==> config.mk <==
export PLATFORM = asap7
export DESIGN_NAME = uart_xmtr_cfg
export DESIGN_NICKNAME = d
export VERILOG_FILES = /design/src/rtl/uart_pkg.sv /design/src/rtl/uart_baud_gen.sv /design/src/rtl/uart_xmtr_cfg.sv
export SDC_FILE = /design/constraint.sdc
export NUM_CORES = 1
export LEC_CHECK = 0
export BUFFER_PORTS_ARGS = -buffer_cell BUFx2_ASAP7_75t_R
export CAP_MARGIN = 15
export CELL_PAD_IN_SITES_DETAIL_PLACEMENT = 1
export CELL_PAD_IN_SITES_GLOBAL_PLACEMENT = 1
export CORE_ASPECT_RATIO = 1.2
export CORE_MARGIN = 1
export CORE_UTILIZATION = 48
export CORNER = BC
export CTS_CLUSTER_SIZE = 24
export DETAILED_ROUTE_END_ITERATION = 16
export PLACE_DENSITY = 0.84
export SYNTH_ARGS = -nofsm -noshare
export SYNTH_HDL_FRONTEND = slang
export SYNTH_SLANG_ARGS = --single-unit
==> constraint.sdc <==
# times in ps, capacitances in fF
create_clock -name Clock -period 280 [get_ports Clock]
set_clock_uncertainty 15 [all_clocks]
set_input_delay 28 -clock Clock [delete_from_list [all_inputs] [get_ports Clock]]
set_output_delay 28 -clock Clock [all_outputs]
set_load 2 [all_outputs]
==> src/rtl/uart_pkg.sv <==
// Shared definitions for the configurable UART transmitter (and future receiver).
package uart_pkg;

    // Transmitter frame sequencer states.
    typedef enum logic [2:0] {
        IDLE,
        START,
        DATA,
        PARITY,
        STOP
    } uart_state_e;

    // Parity_mode encodings; 2'b11 is treated the same as PAR_NONE.
    localparam logic [1:0] PAR_NONE = 2'b00;
    localparam logic [1:0] PAR_EVEN = 2'b01;
    localparam logic [1:0] PAR_ODD  = 2'b10;

    // Legal range of data bits per frame.
    localparam int WORD_SIZE_MIN = 5;
    localparam int WORD_SIZE_MAX = 9;

    // True when the frame carries a parity bit.
    function automatic logic parity_enabled(input logic [1:0] mode);
        return (mode == PAR_EVEN) || (mode == PAR_ODD);
    endfunction

endpackage

==> src/rtl/uart_baud_gen.sv <==
// Bit-period timer: counts 0..div and pulses tick on the final clock of each bit.
module uart_baud_gen #(
    parameter int DIV_WIDTH = 16
) (
    input  logic                 Clock,
    input  logic                 rst,
    input  logic                 restart,
    input  logic [DIV_WIDTH-1:0] div,
    output logic                 tick
);

    logic [DIV_WIDTH-1:0] count;

    assign tick = (count == div);

    // Count up; reload to zero on reset, on an explicit restart and after every tick.
    always_ff @(posedge Clock) begin
        // NOTE: sequential state uses non-blocking assignment so every flop samples pre-edge values.
        if (rst || restart || tick)
            count <= '0;
        else
            count <= count + 1'b1;
    end

endmodule

==> src/rtl/uart_xmtr_cfg.sv <==
// Runtime-configurable UART transmitter with one-deep holding register and
// per-frame latched parity / stop / baud configuration.
module uart_xmtr_cfg #(
    parameter int WORD_SIZE = 8,
    parameter int DIV_WIDTH = 16
) (
    input  logic                 Clock,
    input  logic                 rst,
    input  logic [WORD_SIZE-1:0] Data_bus,
    input  logic                 Data_valid,
    output logic                 Data_ready,
    input  logic [1:0]           Parity_mode,
    input  logic                 Two_stop,
    input  logic [DIV_WIDTH-1:0] Baud_div,
    output logic                 Serial_out,
    output logic                 Busy,
    output logic                 Frame_done
);

    import uart_pkg::*;

    localparam int                BIT_W    = $clog2(WORD_SIZE + 1);
    localparam logic [BIT_W-1:0]  LAST_BIT = BIT_W'(WORD_SIZE);

    if (WORD_SIZE < WORD_SIZE_MIN || WORD_SIZE > WORD_SIZE_MAX) begin : g_bad_word_size
        $error("uart_xmtr_cfg: WORD_SIZE must be within 5..9");
    end

    uart_state_e          state, state_n;
    logic                 hold_full;
    logic [WORD_SIZE-1:0] hold_data;
    logic [WORD_SIZE-1:0] shreg, shreg_n;
    logic [BIT_W-1:0]     bit_cnt, bit_cnt_n;
    logic                 stop_cnt, stop_cnt_n;
    logic                 ser_q, ser_n;

    // Configuration frozen for the frame in flight.
    logic [1:0]           par_mode_l;
    logic                 two_stop_l;
    logic [DIV_WIDTH-1:0] div_l;
    logic                 par_bit_l;

    logic                 tick;
    logic                 load;
    logic                 done;
    logic                 accept;

    assign accept     = Data_valid && !hold_full;
    assign Data_ready = !hold_full;
    assign Busy       = (state != IDLE);
    assign Serial_out = ser_q;
    assign Frame_done = done;

    uart_baud_gen #(.DIV_WIDTH(DIV_WIDTH)) u_baud (
        .Clock   (Clock),
        .rst     (rst),
        .restart (load),
        .div     (div_l),
        .tick    (tick)
    );

    // Holding-register occupancy: set on accept, cleared when the word moves to the shifter.
    always_ff @(posedge Clock) begin
        if (rst)
            hold_full <= 1'b0;
        else if (load)
            hold_full <= 1'b0;
        else if (accept)
            hold_full <= 1'b1;
    end

    // Holding-register data, captured on accept.
    always_ff @(posedge Clock) begin
        // NOTE: no reset on the data word; it is only ever read while hold_full qualifies it.
        if (accept)
            hold_data <= Data_bus;
    end

    // Latch per-frame configuration and precompute the parity bit at transfer.
    always_ff @(posedge Clock) begin
        if (rst) begin
            par_mode_l <= PAR_NONE;
            two_stop_l <= 1'b0;
            div_l      <= '0;
            par_bit_l  <= 1'b0;
        end else if (load) begin
            par_mode_l <= Parity_mode;
            two_stop_l <= Two_stop;
            div_l      <= Baud_div;
            par_bit_l  <= (^hold_data) ^ (Parity_mode == PAR_ODD);
        end
    end

    // Sequencer and line registers.
    always_ff @(posedge Clock) begin
        if (rst) begin
            state    <= IDLE;
            shreg    <= '0;
            bit_cnt  <= '0;
            stop_cnt <= 1'b0;
            ser_q    <= 1'b1;
        end else begin
            state    <= state_n;
            shreg    <= shreg_n;
            bit_cnt  <= bit_cnt_n;
            stop_cnt <= stop_cnt_n;
            ser_q    <= ser_n;
        end
    end

    // Next-state, next line level, transfer and frame-done decode.
    always_comb begin
        // NOTE: every output of this block gets a default first, so no path can infer a latch.
        state_n    = state;
        shreg_n    = shreg;
        bit_cnt_n  = bit_cnt;
        stop_cnt_n = stop_cnt;
        ser_n      = ser_q;
        load       = 1'b0;
        done       = 1'b0;

        unique case (state)
            IDLE: begin
                load = hold_full;
            end
            START: begin
                if (tick) begin
                    state_n   = DATA;
                    ser_n     = shreg[0];
                    shreg_n   = {1'b0, shreg[WORD_SIZE-1:1]};
                    bit_cnt_n = BIT_W'(1);
                end
            end
            DATA: begin
                if (tick) begin
                    if (bit_cnt == LAST_BIT) begin
                        if (parity_enabled(par_mode_l)) begin
                            state_n = PARITY;
                            ser_n   = par_bit_l;
                        end else begin
                            state_n    = STOP;
                            ser_n      = 1'b1;
                            stop_cnt_n = 1'b0;
                        end
                    end else begin
                        ser_n     = shreg[0];
                        shreg_n   = {1'b0, shreg[WORD_SIZE-1:1]};
                        bit_cnt_n = bit_cnt + 1'b1;
                    end
                end
            end
            PARITY: begin
                if (tick) begin
                    state_n    = STOP;
                    ser_n      = 1'b1;
                    stop_cnt_n = 1'b0;
                end
            end
            STOP: begin
                if (tick) begin
                    if (two_stop_l && !stop_cnt) begin
                        stop_cnt_n = 1'b1;
                    end else begin
                        done = 1'b1;
                        if (hold_full)
                            load = 1'b1;
                        else
                            state_n = IDLE;
                    end
                end
            end
            default: begin
                state_n = IDLE;
                ser_n   = 1'b1;
            end
        endcase

        // Transfer holding -> shifter; the start bit goes out from the next clock.
        if (load) begin
            state_n    = START;
            ser_n      = 1'b0;
            shreg_n    = hold_data;
            bit_cnt_n  = '0;
            stop_cnt_n = 1'b0;
        end
    end

endmodule

==> metrics.txt, run 1 <==
die height=13.0 um; site row count=40; worst slew pin tran=61.8 ps; CORE AREA=98.6 um^2; pre-CTS WS=24.1 ps; Leakage=37.6 nW; Cell variety after synth=44; routed wire length=1090 um; outcome=finished clean; Sw Ratio=0.344; area delta synth->final=21.7%; Flop pwr share=0.333; commonest cells after routing, fill and taps aside=BUFx2 (96), DFFHQNx1 (62), OA211x2 (32); Clk pwr share=0.236; DRT iter0 DRCs=103; Placed Cells=451; Buffers on Ports=33; critical-path cell list=XOR2x2 > OR4x1 > NOR2x2 > AND4x1 > BUFx2; WS Path Type=reg -> out; Slowest cell on crit path=DFFHQNx1; asr flop ratio synth=0; Internal Power=0.00104 W; register area share after synthesis=0.372; share of cells above drive strength 1=0.518; TritonCTS clock tree=built; Clock Latency Late Sink=46 ps; worst hold slack=2.06 ps; RSZ-0062 raised after global routing=no; Worst Hold Class=in -> reg; Routed Antenna Nets=0; starting density of the core=0.493; final slew viol count=0; Worst Reg-to-Reg Cells=6; # diodes=0; commonest non-fill, non-tap cell in the layout=BUFx2; Final nets=475; Comb power frac=0.432; routed len/inst=2.05 um; critical path buffer and inverter count=1; Setup TNS=0 ps; Die Area=146 um^2; Vias=3569; fmax=3680 MHz; first-pass GRT wire length=1750 um; top_reg_cell synth=DFFHQNx1; final core occ=0.600; end of the worst register-to-register path=bit_cnt[2]$_SDFFE_PP0P_; vias in the first global route=3608; CP Max Fanout=13; DRT Pass-1 Iters=4; worst setup path end=Frame_done; final hold violation count=0; Die X=11.2 um; hold wc startpoint=rst; worst vdd ir=6.96 mV; worst r2r src=u_baud.count[11]$_SDFF_PP0_; Vias/cell=6.73; stages on the worst setup path=5; PD cells=26800 mW/mm^2; hpwl dp=731 um; FF-to-FF setup slack=24 ps; Syn Inst Count=351; largest net degree at the start of global routing=20; Post-Layout Cell Count=530; Mean Syn Cell Area=0.138 um^2; critical path arrival=229 ps; CP top delay family=simple AND/OR/NAND/NOR gates; GR Util All Layers=0.0959; Setup crit end kind=output port; CP max stage delay=53 ps; # resized after CTS=0; total CTS buffers=9; io pins=34; Tcrit/Tclk final=0.971; DRC errors left=0; fin worst setup slack=8.01 ps; Final setup viols=0; H-tree depth=3; CTS sink cnt=62; setup bufs post-CTS=0; Netlist Area Pre-Place=48.6 um^2; Worst Path Required=237 ps; MaxCap Viol Count=0; shortest period the worst path allows=272 ps; GR Overflow Total=0; type of origin of the critical path=flip-flop; Slew headroom=0.807; RePlAce Congestion=0.533; syn nets=381; CP startpoint=u_baud.count[11]$_SDFF_PP0_; flop and latch count out of synthesis=62; Switching Power=0.000546 W; root buffer cell=BUFx4; Bufs on Longest Clock Path=2; Clock Pin Slew Worst Setup and Hold Paths=17 ps; synth warn=1
==> cell families (layout without fill, tap and decap cells) <==
logic type,count (synthesis),after routing,synth area share
compound gates,110,110,0.266
xor+xnor,30,30,0.0993
buf+inv,53,152,0.0747
flops,62,62,0.372
simple gates,96,96,0.188
==> worst min-delay path: cells and delay by family <==
family / cells / cell delay [ps]
compound gates: 2 / 23
buf+inv: 2 / 24
==> per-layer routing <==
layer	GRT usage	wire length, um	up-vias
M7	0	0	-
M4	0.0243	56	34
M2	0.188	382	1950
M6	0	0	0
M1	-	-	1437
M5	0.0283	28	0
M3	0.220	616	148
==> Yosys cell counts (2+ instances only) <==
| master | instances | share of area |
|---|---|---|
| INVx1 | 28 | 0.025 |
| AND4x1 | 6 | 0.013 |
| NOR2x2 | 3 | 0.0090 |
| AOI21x1 | 4 | 0.0096 |
| OR2x2 | 6 | 0.011 |
| AO221x1 | 3 | 0.0090 |
| OR4x2 | 2 | 0.0048 |
| BUFx4f | 3 | 0.0072 |
| NAND2x1 | 21 | 0.038 |
| XNOR2x2 | 8 | 0.026 |
| OA21x2 | 16 | 0.034 |
| AOI221x1 | 2 | 0.0084 |
| AND2x2 | 12 | 0.022 |
| AND5x1 | 2 | 0.0048 |
| OR4x1 | 7 | 0.015 |
| AO32x1 | 7 | 0.017 |
| XOR2x2 | 21 | 0.069 |
| BUFx3 | 4 | 0.0072 |
| AND3x1 | 21 | 0.038 |
| OAI21x1 | 25 | 0.060 |
| OR3x1 | 9 | 0.016 |
| BUFx2 | 13 | 0.020 |
| BUFx6f | 3 | 0.0090 |
| DFFHQNx1 | 62 | 0.37 |
| AO21x1 | 13 | 0.023 |
| OA211x2 | 32 | 0.077 |
==> per-stage QoR <==
| stage | power, W | cell area [um^2] |
|---|---|---|
| final | 0.00159 | 59.1 |
| after global routing | 0.00163 | 59.1 |
| after CTS | 0.00158 | 59.1 |
| after detailed placement | 0.00120 | 51.9 |
| after global placement | 0.00118 | 51.9 |
| after floorplan | 0.00115 | 48.6 |
==> layout make-up <==
| class | count | area [um^2] |
|---|---|---|
| tap | 80 | 2.33 |
| sequential | 62 | 18.1 |
| inverter | 29 | 1.28 |
| multi-input combinational | 236 | 26.9 |
| clock inverter | 1 | 0.102 |
| fill | 711 | 39.4 |
| timing repair buffer | 107 | 7.96 |
| clock buffer | 15 | 2.49 |
==> state kept, by name (all words and copies together), names as in the netlist, 2 cells and up <==
| name | cells |
|---|---|
| hold_data | 8 |
| state | 3 |
| par_mode_l | 2 |
| u_baud.count | 16 |
| shreg | 8 |
| bit_cnt | 4 |
| div_l | 16 |
==> power by group through the flow <==
stage          combinational, W  sequential (W)  clock (W)
5_1_grt                0.000711        0.000532   0.000387
3_3_place_gp           0.000645        0.000539          0
4_1_cts                0.000679        0.000528   0.000375
2_1_floorplan          0.000627        0.000527          0
6_report               0.000684        0.000528   0.000374
3_5_place_dp           0.000656        0.000540          0
==> worst min-delay path by stage <==
stage	to	slack, ps	cells past startpoint
final	bit_cnt[3]$_SDFFE_PP0P_	2	4
after global routing	bit_cnt[3]$_SDFFE_PP0P_	1	4
after CTS	hold_full$_SDFFE_PP0P_	1	3
after detailed placement	Serial_out$_SDFFE_PP1P_	20	1
after global placement	Serial_out$_SDFFE_PP1P_	20	1
after floorplan	shreg[0]$_SDFFE_PP0P_	8	1
==> repair_timing <==
action                                  4_1_cts  5_1_grt
hold endpoints to repair                     34        1
hold buffers                                 62        1
endpoints found under the setup margin        0        0
Note: power is estimated with default switching activity, not from simulation.
==> run 2: changes to the inputs <==
--- a/config.mk
+++ b/config.mk
@@ -16,6 +16,7 @@
 export CTS_CLUSTER_SIZE = 24
 export DETAILED_ROUTE_END_ITERATION = 16
 export PLACE_DENSITY = 0.84
+export RECOVER_POWER = 25
 export SYNTH_ARGS = -nofsm -noshare
 export SYNTH_HDL_FRONTEND = slang
 export SYNTH_SLANG_ARGS = --single-unit
==> run 2 against run 1 <==
  * Hold slack better by 0.12 ps
  * Die area stayed put
  * Clock-buffer cell count stayed put
  * Via count is 0.64% higher
  * Largest power group unchanged
  * Combinational power hardly changed
  * Wire length stayed put
  * First-iteration DRC count is 0.97% higher
  * Core utilization hardly changed
  * Power hardly changed
  * Sequential cell count stayed put
  * Register-to-register slack hardly changed
==> metrics.txt, run 2 (synthesized netlist as in run 1, its figures left out) <==
worst vdd ir=6.96 mV; worst slew pin tran=60.9 ps; Final setup viols=0; DRT Pass-1 Iters=4; Leakage=37.6 nW; worst r2r src=u_baud.count[11]$_SDFF_PP0_; DRT iter0 DRCs=104; Vias/cell=6.78; PD cells=26800 mW/mm^2; Slew headroom=0.810; end of the worst register-to-register path=bit_cnt[2]$_SDFFE_PP0P_; final hold violation count=0; DRC errors left=0; TritonCTS clock tree=built; Slowest cell on crit path=DFFHQNx1; Clock Latency Late Sink=47 ps; vias in the first global route=3608; Vias=3592; Routed Antenna Nets=0; Die X=11.2 um; largest net degree at the start of global routing=20; Worst Path Required=237 ps; RePlAce Congestion=0.533; critical path arrival=229 ps; commonest cells after routing, fill and taps aside=BUFx2 (97), DFFHQNx1 (62), OA211x2 (32); # diodes=0; routed len/inst=2.05 um; share of cells above drive strength 1=0.518; MaxCap Viol Count=0; GR Overflow Total=0; die height=13.0 um; CP Max Fanout=13; total CTS buffers=9; RSZ-0062 raised after global routing=no; first-pass GRT wire length=1750 um; io pins=34; Buffers on Ports=33; worst setup path end=Frame_done; Hold Buf Count CTS=62; CP startpoint=u_baud.count[11]$_SDFF_PP0_; Top Registers=div_l x16, u_baud.count x16; Tcrit/Tclk final=0.971; outcome=finished clean; WS Path Type=reg -> out; final total power=0.00159 W; starting density of the core=0.493; Worst Reg-to-Reg Cells=6; # resized after CTS=0; root buffer cell=BUFx4; Final nets=475; setup bufs post-CTS=0; area delta synth->final=21.7%; H-tree depth=3; hpwl dp=731 um; Setup TNS=0 ps; Worst Hold Class=in -> reg; CORE AREA=98.6 um^2; FF-to-FF setup slack=24 ps; Setup crit end kind=output port; GR Util All Layers=0.0959; final slew viol count=0; worst hold slack=2.18 ps; shortest period the worst path allows=272 ps; CTS sink cnt=62; CP max stage delay=53 ps; critical-path cell list=XOR2x2 > OR4x1 > NOR2x2 > AND4x1 > BUFx2; type of origin of the critical path=flip-flop; Clock Pin Slew Worst Setup and Hold Paths=17 ps; site row count=40; fmax=3680 MHz; routed wire length=1090 um; Bufs on Longest Clock Path=2; Die Area=146 um^2; commonest non-fill, non-tap cell in the layout=BUFx2
[run 2: cell count changes in the layout (fill, tap and decap cells not counted)]
cell	before	now
BUFx3	11	10
BUFx2	96	97
[run 2: how the worst min path moves through the flow]
stage,depth (start not counted),from,end
2_1_floorplan,1,rst,shreg[0]$_SDFFE_PP0P_
3_3_place_gp,1,Serial_out$_SDFFE_PP1P_,Serial_out$_SDFFE_PP1P_
3_5_place_dp,1,Serial_out$_SDFFE_PP1P_,Serial_out$_SDFFE_PP1P_
4_1_cts,3,Data_valid,hold_full$_SDFFE_PP0P_
5_1_grt,4,rst,bit_cnt[3]$_SDFFE_PP0P_
6_report,4,rst,bit_cnt[3]$_SDFFE_PP0P_
[run 2: layout make-up]
cell class,instances,area (um^2)
Fill cell,710,39.4
Multi-Input combinational cell,236,26.9
Sequential cell,62,18.1
Timing Repair Buffer,107,7.95
Clock buffer,15,2.49
Tap cell,80,2.33
Inverter,29,1.28
Clock inverter,1,0.102
[run 2: metrics by stage]
stage	utilization	std cells	instance area (um^2)	setup WS, ps
6_report	0.600	530	59.1	8.18
4_1_cts	0.599	529	59.1	8.87
3_5_place_dp	0.527	451	51.9	24.1
2_1_floorplan	-	351	48.6	38.6
5_1_grt	0.600	530	59.1	0.504
3_3_place_gp	0.527	451	51.9	27.1
[run 2: where the power goes]
| group | leakage, nW | switching [W] | internal [W] | total (W) |
|---|---|---|---|---|
| clock | 2.31 | 0.000135 | 0.000239 | 0.000374 |
| sequential | 10.0 | 0.0000702 | 0.000457 | 0.000528 |
| combinational | 25.2 | 0.000341 | 0.000343 | 0.000684 |
[run 2: metal layers]
layer  GRT usage  up-vias  routed length, um  share of wire
M7             0        -                  0              0
M6             0        0                  0              0
M4        0.0243       37                 61          0.056
M2         0.188     1952                377           0.35
M1             -     1437                  -              -
M5        0.0283        0                 28          0.026
M3         0.220      166                616           0.57
[run 2: worst max-delay path: cells and delay by family (launching register included)]
family / cells / cell delay (ps)
flops: 1 / 53
buf+inv: 1 / 16
xor+xnor: 1 / 25
simple gates: 3 / 86
==> run 3: changes to the inputs <==
--- a/config.mk
+++ b/config.mk
@@ -15,8 +15,9 @@
 export CORNER = BC
 export CTS_CLUSTER_SIZE = 24
 export DETAILED_ROUTE_END_ITERATION = 16
+export MAX_ROUTING_LAYER = M5
 export PLACE_DENSITY = 0.84
-export RECOVER_POWER = 25
+export RECOVER_POWER = 50
 export SYNTH_ARGS = -nofsm -noshare
 export SYNTH_HDL_FRONTEND = slang
 export SYNTH_SLANG_ARGS = --single-unit
==> run 3 against run 2 <==
  * Worst setup slack gained 0.71 ps
  * Global-route usage grew 2.9 points
  * Critical path depth is the same
  * Wire length is essentially flat
  * Sequential power is essentially flat
  * Clock power shrank 1%
  * Hold slack lost 0.15 ps
  * Critical path type unchanged
==> metrics.txt, run 3 (synthesized netlist as in run 1, its figures left out) <==
DRT Pass-1 Iters=4; MaxCap Viol Count=0; WS Path Type=reg -> out; Final setup viols=0; Vias=3606; Placed Cells=451; Setup TNS=0 ps; TritonCTS clock tree=built; M3 wire len=619 um; shortest period the worst path allows=271 ps; Flop pwr share=0.334; Vias/cell=6.79; CORE AREA=98.6 um^2; M4 WL=67 um; final slew viol count=0; Comb power frac=0.432; Routed Antenna Nets=0; Slew headroom=0.809; largest net degree at the start of global routing=20; routed len/inst=2.04 um; Die Area=146 um^2; PD cells=26700 mW/mm^2; worst vdd ir=7.30 mV; site row count=40; Bufs on Longest Clock Path=2; GR Overflow Total=0; CTS sink cnt=62; DRT iter0 DRCs=84; Setup crit end kind=output port; die height=13.0 um; fin worst setup slack=8.90 ps; fmax=3690 MHz; Tcrit/Tclk final=0.968; vias in the first global route=3696; Worst Path Required=237 ps; critical path arrival=228 ps; setup bufs post-CTS=0; Clk pwr share=0.234; commonest non-fill, non-tap cell in the layout=BUFx2; CP Max Fanout=13; worst slew pin tran=61.1 ps; final total power=0.00158 W; RSZ-0062 raised after global routing=no; # fillers=734; final hold violation count=0; Post-Layout Cell Count=531; share of cells above drive strength 1=0.519; total CTS buffers=9; DRT M2 WL=366 um; RePlAce Congestion=0.571; first-pass GRT wire length=1750 um; top sig layer=M5; Buffers on Ports=33; routed wire length=1080 um; Hold Buf Count CTS=63; type of origin of the critical path=flip-flop; root buffer cell=BUFx4; commonest cells after routing, fill and taps aside=BUFx2 (99), DFFHQNx1 (62), OA211x2 (32); Final nets=476; # diodes=0; Leakage=37.6 nW; Worst Hold Class=in -> reg; hpwl dp=731 um; H-tree depth=3; # resized after CTS=0; DRC errors left=0; starting density of the core=0.493; Internal Power=0.00104 W; Die X=11.2 um; io pins=34; outcome=finished clean; area delta synth->final=21.8%; Top Registers=div_l x16, u_baud.count x16; Sw Ratio=0.344; final core occ=0.600; Clock Pin Slew Worst Setup and Hold Paths=16 ps; pre-CTS WS=22.8 ps; Clock Latency Late Sink=47 ps; Switching Power=0.000543 W; GR Util All Layers=0.125
## run 3: per-stage QoR
| stage | cell area [um^2] | hold slack [ps] |
|---|---|---|
| 6_report | 59.2 | 2.04 |
| 5_1_grt | 59.2 | 1.48 |
| 4_1_cts | 59.1 | 0.203 |
| 3_5_place_dp | 51.9 | 20.6 |
| 3_3_place_gp | 51.9 | 20.1 |
| 2_1_floorplan | 48.6 | 7.73 |
## run 3: final timing paths
check	to	startpoint	slack, ps	cells past startpoint
hold / removal	bit_cnt[3]$_SDFFE_PP0P_	rst	2	4
setup reg to reg	bit_cnt[2]$_SDFFE_PP0P_	u_baud.count[0]$_SDFF_PP0_	23	6
setup / recovery	Frame_done	u_baud.count[0]$_SDFF_PP0_	9	5
hold reg to reg	Serial_out$_SDFFE_PP1P_	Serial_out$_SDFFE_PP1P_	20	1
## run 3: layout make-up
cell class	instances	area (um^2)	share of cell area
Tap cell	80	2.33	0.0394
Inverter	29	1.28	0.0217
Timing Repair Buffer	108	8.02	0.136
Clock buffer	14	2.42	0.0409
Clock inverter	2	0.146	0.00246
Multi-Input combinational cell	236	26.9	0.454
Sequential cell	62	18.1	0.306
## run 3: per-layer routing
metal  vias up  GRT usage
M1        1440          -
M2        1986      0.182
M3         149      0.225
M4          31     0.0255
M5           0     0.0286
M6           0          -
M7           -          -
## run 3: power by group through the flow
stage          sequential [W]  combinational, W  clock (W)
3_3_place_gp         0.000539          0.000645          0
2_1_floorplan        0.000527          0.000627          0
3_5_place_dp         0.000540          0.000655          0
6_report             0.000527          0.000683   0.000370
4_1_cts              0.000528          0.000678   0.000372
5_1_grt              0.000532          0.000709   0.000381
## run 3: worst max-delay path, cell delays in order, from the launching register on
cell	delay (ps)
DFFHQNx1	53
XOR2x2	25
OR4x1	34
NOR2x2	25
AND4x1	27
BUFx2	16
